===== src/rtl/dmem_host_seq_pkg.sv =====
// Shared types and default build constants for the host-to-dmem command sequencer.
package dmem_host_seq_pkg;

  typedef enum logic [1:0] {
    IDLE = 2'd0,
    WR   = 2'd1,
    RD   = 2'd2,
    DONE = 2'd3
  } state_t;

  localparam int READ_LAT_DEFAULT = 2;
  localparam int ADDR_W_DEFAULT   = 8;

endpackage


===== src/rtl/dmem_host_seq.sv =====
// Host command sequencer: takes one read/write command at a time, borrows the dmem
// port from the pipeline while it runs, and returns read data with a done pulse.
module dmem_host_seq
  import dmem_host_seq_pkg::*;
#(
  parameter int READ_LAT = READ_LAT_DEFAULT,
  parameter int ADDR_W   = ADDR_W_DEFAULT
) (
  input  logic              clk,
  input  logic              rst_n,
  input  logic              cmd_valid,
  output logic              cmd_ready,
  input  logic              cmd_write,
  input  logic [ADDR_W-1:0] cmd_addr,
  input  logic [31:0]       cmd_wdata,
  output logic              write_to_dmem,
  output logic              read_req_dmem,
  output logic [ADDR_W-1:0] addr_dmem_host,
  output logic [31:0]       data_dmem_host,
  input  logic [63:0]       dmem_out,
  output logic [63:0]       rdata,
  output logic              rdata_valid,
  output logic              cmd_done,
  output logic              pipe_stall
);

  localparam int CNT_W = $clog2(READ_LAT + 1);
  localparam logic [CNT_W-1:0] CNT_LAST = CNT_W'(READ_LAT - 1);

  state_t           state_reg;
  state_t           state_next;
  logic [CNT_W-1:0] cnt_reg;
  logic             is_read_reg;
  logic             accept;
  logic             rd_last;

  assign accept  = (state_reg == IDLE) && cmd_valid;
  assign rd_last = (state_reg == RD) && (cnt_reg == CNT_LAST);

  always_ff @(posedge clk) begin
    if (!rst_n) begin
      state_reg <= IDLE;
    end else begin
      state_reg <= state_next;
    end
  end

  always_comb begin
    state_next = state_reg;
    case (state_reg)
      IDLE:    if (cmd_valid) state_next = cmd_write ? WR : RD;
      WR:      state_next = DONE;
      RD:      if (rd_last) state_next = DONE;
      DONE:    state_next = IDLE;
      default: state_next = IDLE;
    endcase
  end

  // Address/data are only captured on acceptance, so host traffic during a
  // running command cannot disturb what dmem sees.
  always_ff @(posedge clk) begin
    if (!rst_n) begin
      cnt_reg        <= '0;
      is_read_reg    <= 1'b0;
      addr_dmem_host <= '0;
      data_dmem_host <= '0;
      rdata          <= '0;
    end else begin
      if (accept) begin
        addr_dmem_host <= cmd_addr;
        data_dmem_host <= cmd_wdata;
        is_read_reg    <= !cmd_write;
      end
      cnt_reg <= (state_reg == RD) ? cnt_reg + 1'b1 : '0;
      if (rd_last) begin
        rdata <= dmem_out;
      end
    end
  end

  // All outputs decode the state register only, keeping pipe_stall free of any
  // path from the host handshake.
  always_comb begin
    cmd_ready     = 1'b0;
    write_to_dmem = 1'b0;
    read_req_dmem = 1'b0;
    pipe_stall    = 1'b0;
    cmd_done      = 1'b0;
    rdata_valid   = 1'b0;
    case (state_reg)
      IDLE: cmd_ready = 1'b1;
      WR: begin
        write_to_dmem = 1'b1;
        pipe_stall    = 1'b1;
      end
      RD: begin
        read_req_dmem = 1'b1;
        pipe_stall    = 1'b1;
      end
      DONE: begin
        pipe_stall  = 1'b1;
        cmd_done    = 1'b1;
        rdata_valid = is_read_reg;
      end
      default: ;
    endcase
  end

endmodule


===== config.mk =====
export PLATFORM = ihp-sg13g2
export DESIGN_NAME = dmem_host_seq
export DESIGN_NICKNAME = d
export VERILOG_FILES = /design/src/rtl/dmem_host_seq_pkg.sv /design/src/rtl/dmem_host_seq.sv
export SDC_FILE = /design/constraint.sdc
export NUM_CORES = 1
export LEC_CHECK = 0
export BUFFER_PORTS_ARGS = -buffer_cell sg13g2_buf_2
export CORE_UTILIZATION = 35
export DETAILED_ROUTE_END_ITERATION = 8
export GPL_ROUTABILITY_DRIVEN = 0
export MAX_ROUTING_LAYER = Metal4
export SYNTH_ARGS = -nofsm -noshare
export SYNTH_HDL_FRONTEND = slang
export SYNTH_SLANG_ARGS = --single-unit

===== constraint.sdc =====
create_clock -name clk -period 0.94 [get_ports clk]
set_input_delay 0.047 -clock clk [delete_from_list [all_inputs] [get_ports clk]]
set_output_delay 0.047 -clock clk [all_outputs]
set_load 0.01 [all_outputs]

==> impl_metrics.toml, run 1 <==
[clocking]
cts.path.max_buffers = 2
clk_latency_ps = 300
htreeDepth = 4
cts_tree = "done"
clock_sinks = 109
numCtsBuffers = 17
clockRootBuffer = "buf_8"
clk_pin_slew_ps = 30

[critical_path]
critPathKind = "flip-flop to flip-flop"
ff2ff_path_depth = 6
end_kind = "flip-flop"
crit_buf_inv = 3
start_kind = "flip-flop"
path_delay_family = "buffers and inverters"
cp_data_required_time_ps = 1130
crit_path_cell_trace = "nor2b_2, buf_1, and2_2, buf_8, buf_2, o21ai_1"
cpPeakStageDelay_ps = 190
crit_slowest_cell = "dfrbpq_2"
worst-path-max-fanout = 8
cp_data_arrival_time_ps = 1140
worstSetupPathDepth = 6

[global_route]
antenna_found_initial = 0
grt_busiest_layer = "Metal2"
grt_pass1_wl_um = 38500
grt-ovfl-total = 0
grt.metal2_usage_pct = 22.7
metal4_usage_pct = 0.173
grt_max_degree = 17
grt_pass1_vias = 5522
grt_util_all_layers_pct = 12.1
grtUsagemetal3_pct = 13.2

[synth]
synth_comb_area_leader = "simple AND/OR/NAND/NOR gates"
ys_ff_latch = 109
synth_compound_area_share_pct = 10.8
synth_mux_area_share_pct = 0
yosys_warnings = 1
synth_cell_types = 20
yosys.area_share.simple_pct = 22.6
syn_area_sq_um = 9020
synth-xor-area-share_pct = 0.161
synthCells = 505
ys_seq_area_share_pct = 59.2
syn_area_per_cell_sq_um = 17.9

[sta]
fin_skew_ps = 4.48
worstMarginPinSlew_ps = 177
clock.fmax_ghz = 1.04
final.period_utilization_pct = 102
rsz0062_at_grt = "true"
slew_headroom_pct = 93.0
final-setup-viol-count = 17
fin_hold_ws_ps = 38.8
drv_fanout = 1
min_period_ps = 958
fin_ws_ps = -18.0
finalMaxSlewViolations = 0
hold_viol = 0

[die]
die_h_um = 196
tapCellCount = 0
io_pins = 218
die_x_um = 196
core_area_sq_um = 25400
dieArea_sq_um = 38200
placement_rows = 42
start_util_pct = 35.6

[layout]
layout.area.seq_sq_um = 5340
largest_register = "rdata"
fin_nets = 1130
fillers = 1239
multi_input_area_sq_um = 3050
layout_common_cells = "buf_2, tiehi, dfrbpq_1, dlygate4sd3_1"
largestRegisters = "rdata (64), data_dmem_host (32), addr_dmem_host (8)"
final_common_cell = "buf_2"
drive_above_1_share_pct = 31.8
post-route-cell-area_sq_um = 15600
area_growth_pct = 73.4
n_antenna_cell = 0
largest_register_ff_count = 64

[detailed_routing]
num_vias = 5471
drc = 0
ant_nets = 0
wl_per_cell_um = 25.1
via_per_inst = 5.35
drt_iter0_drc = 331
routed_wl_um = 25700
first_pass_iters = 4

[hold_path]
hp-class = "input port to flip-flop"
worstHoldPathCells = 4

[pwr]
p_comb_share_pct = 13.4
switching_share_pct = 17.1
p_leak_nw = 760
power_density_nw_per_um2 = 772
power_switching_mw = 2.06
max-vdd-ir-drop_v = 0.0124
pwr-share-seq_pct = 54.4
p_clk_share_pct = 32.1
p_int_mw = 10.0

[placement]
pre_cts_ws_ps = -14.0
io_buffers = 217
dpl-instance-area_sq_um = 12400
dp_hpwl_um = 18700

[status]
violations = "fanout limit, setup timing"
status = "finished with violations"

[job]
maxCapViolations = 0
## power by group through the flow
stage | logic (mW) | clock network, mW | registers (mW)
after CTS | 1.41 | 3.96 | 6.58
after floorplan | 0.462 | 0 | 6.65
final | 1.62 | 3.89 | 6.58
after detailed placement | 1.04 | 0 | 6.64
after global routing | 1.75 | 4.13 | 6.59
after global placement | 1.04 | 0 | 6.63
## layout make-up
type / instances / share of cell area, %
clock buffers: 17 / 4.79
clock inverters: 3 / 0.104
inverters: 2 / 0.0812
multi-input cells: 333 / 19.5
flip-flops and latches: 109 / 34.1
tie cells: 109 / 5.06
repair buffers: 450 / 36.3
## final timing paths
kind	from	to	slack (ps)
worst max-delay path	state_reg[1]$_SDFFE_PN0P_	rdata[1]$_SDFFE_PN0P_	-20
worst max register to register	state_reg[1]$_SDFFE_PN0P_	rdata[1]$_SDFFE_PN0P_	-20
worst min-delay path	rst_n	rdata[59]$_SDFFE_PN0P_	40
worst min register to register	rdata[39]$_SDFFE_PN0P_	rdata[39]$_SDFFE_PN0P_	290
## cells by family (layout without fill, tap and decap cells)
kind of cell,after synthesis,count (layout)
other,1,109
DFF,109,109
AOI/OAI and AO/OA,107,107
buffers and inverters,62,472
xor gates and xnor gates,1,1
and+or+nand+nor,225,225
## stage by stage
step           setup TNS (ps)  total power, mW  cells  utilization (%)
3_5_place_dp            -97.2             7.67    884             48.7
4_1_cts                  -183             12.0   1016             59.7
6_report                 -130             12.1   1023             61.7
3_3_place_gp                0             7.67    884             48.7
2_1_floorplan               0             7.11    613                -
5_1_grt                 -2900             12.5   1023             61.7
## layer usage
layer | wire, um | part of all wire [%]
Metal2 | 13900 | 54
Metal3 | 10900 | 43
Metal4 | 837 | 3.3
Metal5 | 0 | 0
## cells in the mapped netlist
master	count	area share (%)
dfrbpq_1	109	59
nand2_1	105	8.4
nand4_1	104	13
o21ai_1	104	10
buf_1	28	2.3
buf_2	21	2.1
buf_8	9	2.4
and2_1	5	0.50
nor2_1	3	0.24
nor3_1	3	0.30
a21oi_1	2	0.20
buf_4	2	0.32
inv_1	2	0.12
nor2b_1	2	0.20
a21o_1	1	0.14
and3_1	1	0.14
nand2b_1	1	0.10
nor2b_2	1	0.14
tiehi	1	0.080
xnor2_1	1	0.16
## tightest hold or removal path, stage by stage
cell	delay, ps
buf_2	80
buf_8	90
nand4_1	50
o21ai_1	40
## what timing repair did
item | in CTS | in global routing
pin swaps | 3 | 87
hold endpoints to repair | 105 | 0
setup endpoints to repair | 25 | 110
hold buffers | 105 | 0
resized for setup | 35 | 54
setup buffers | 8 | 8
Note: power is estimated with default switching activity, not from simulation.
==> run 2, diff against run 1 <==
--- a/config.mk
+++ b/config.mk
@@ -6,7 +6,8 @@
 export NUM_CORES = 1
 export LEC_CHECK = 0
 export BUFFER_PORTS_ARGS = -buffer_cell sg13g2_buf_2
-export CORE_UTILIZATION = 35
+export CORE_MARGIN = 35
+export CORE_UTILIZATION = 30
 export DETAILED_ROUTE_END_ITERATION = 8
 export GPL_ROUTABILITY_DRIVEN = 0
 export MAX_ROUTING_LAYER = Metal4
==> run 2 against run 1 <==
The run still ends with fanout limit, setup timing unresolved. Clock-buffer cell count did not move. Register-to-register slack worse by 60 ps. Sequential share of layout area grew 0.20 points. Worst hold slack improved by 36 ps. Critical path depth rose by 1. Highest routed layer unchanged.
==> impl_metrics.toml, run 2 (same netlist as run 1, synthesis figures left out) <==
[status]
status = "finished with violations"
violations = "fanout limit, setup timing"

[critical_path]
crit_slowest_cell = "dfrbpq_2"
end_kind = "flip-flop"
crit_path_cell_trace = "buf_1, nor2_2, buf_2, buf_8, buf_1, nand4_1, o21ai_1"
start_kind = "flip-flop"
critPathKind = "flip-flop to flip-flop"
critPathMostFrequentCell = "buf_1"
cpPeakStageDelay_ps = 180
rrSetupSlack_ps = -80
cp_data_required_time_ps = 1100
worst-path-max-fanout = 6
cp_data_arrival_time_ps = 1180

[layout]
largestRegisters = "rdata (64), data_dmem_host (32), addr_dmem_host (8)"
n_antenna_cell = 0
layout_common_cells = "buf_2, tiehi, dfrbpq_1, dlygate4sd3_1, nand2_1"
layout.area.seq_sq_um = 5340
final_cells = 1021
fin_nets = 1128
area_growth_pct = 72.4
final_common_cell = "buf_2"
largest_register = "rdata"
largest_register_ff_count = 64
drive_above_1_share_pct = 30.8
fillers = 1599
multi_input_area_sq_um = 3040
fin_util_pct = 52.8

[pwr]
max-vdd-ir-drop_v = 0.0142
power_density_nw_per_um2 = 782
p_leak_nw = 1020

[sta]
slew_headroom_pct = 93.0
worstMarginPinSlew_ps = 177
fin_skew_ps = 5.40
clock.fmax_ghz = 0.985
hold_viol = 0
min_period_ps = 1020
finalMaxSlewViolations = 0
drv_fanout = 1
final.period_utilization_pct = 108
rsz0062_at_grt = "true"
final-setup-viol-count = 48
fin_ws_ps = -75.1
fin_hold_ws_ps = 74.4

[detailed_routing]
first_pass_iters = 5
wl_per_cell_um = 30.2
via_per_inst = 5.48
drt_iter0_drc = 360
routed_wl_um = 30800
num_vias = 5592
drc = 0
ant_nets = 0

[die]
start_util_pct = 30.6
dieArea_sq_um = 59300
io_pins = 218
placement_rows = 45
tapCellCount = 0
die_x_um = 243
die_h_um = 243
core_area_sq_um = 29500

[hold_path]
hp-class = "input port to flip-flop"

[global_route]
grt-ovfl-total = 0
grt_pass1_wl_um = 42800
grt_util_all_layers_pct = 9.17
grt_pass1_vias = 5530
grt_max_degree = 17
antenna_found_initial = 0

[placement]
io_buffers = 217
dp_hpwl_um = 23100
pre_cts_ws_ps = -99.4
placed_cells_incl_taps = 880

[clocking]
clk_latency_ps = 300
htreeDepth = 4
cts.path.max_buffers = 2
clockRootBuffer = "buf_8"
numCtsBuffers = 17
clk_pin_slew_ps = 30
cts_tree = "done"
clock_sinks = 109

[job]
maxCapViolations = 0
run 2: changes by cell type in the layout (fill, tap and decap cells not counted), moves of 3 or more:
cell	before	now
buf_16	25	22
buf_8	39	42
buf_2	241	234
buf_1	48	53
run 2: timing repair:
action / in CTS / in global routing
gates cloned: 0 / 0
setup buffers: 10 / 5
pin swaps: 27 / 53
gates resized for setup: 31 / 30
setup endpoints to repair: 64 / 90
hold buffers: 106 / 0
endpoints found under the hold margin: 105 / 0
run 2: worst max-delay path, delay by kind of cell (launching register included):
kind                   cells  cell delay [ps]
AO/OA/AOI/OAI              1               90
buffers and inverters      4              340
flip-flops                 1              180
AND/OR/NAND/NOR            2              250
run 2: cell type report:
cell class	instances	area share, %
Clock inverter	3	0.105
Multi-Input combinational cell	333	19.5
Tie cell	109	5.08
Timing Repair Buffer	448	36.0
Clock buffer	17	4.82
Sequential cell	109	34.3
Inverter	2	0.152
run 2: where the power goes:
part	internal, mW	switching, mW
clock network	2.56	1.38
registers	6.51	0.0594
logic	0.939	0.716
run 2: metal layers:
metal / wire length (um) / track usage [%] / up-vias
Metal2: 17600 / 18.3 / 2584
Metal1: - / - / 2831
Metal3: 11800 / 8.83 / 177
Metal5: 0 / - / -
Metal4: 1440 / 0.462 / 0
run 2: worst paths after layout:
| check | from | to | cells after the start |
|---|---|---|---|
| max reg2reg | state_reg[1]$_SDFFE_PN0P_ | addr_dmem_host[3]$_SDFFE_PN0P_ | 7 |
| max | state_reg[1]$_SDFFE_PN0P_ | addr_dmem_host[3]$_SDFFE_PN0P_ | 7 |
| min reg2reg | rdata[27]$_SDFFE_PN0P_ | rdata[27]$_SDFFE_PN0P_ | 2 |
| min | rst_n | data_dmem_host[20]$_SDFFE_PN0P_ | 4 |
run 2: through the flow:
stage                     total power [mW]  cell area (sq um)  TNS, ps
after floorplan                       7.11               9810        0
after global placement                7.70              12400     -817
after detailed placement              7.72              12400    -2110
after CTS                             12.1              15200    -1020
after global routing                  12.5              15600    -6600
final                                 12.2              15600     -631
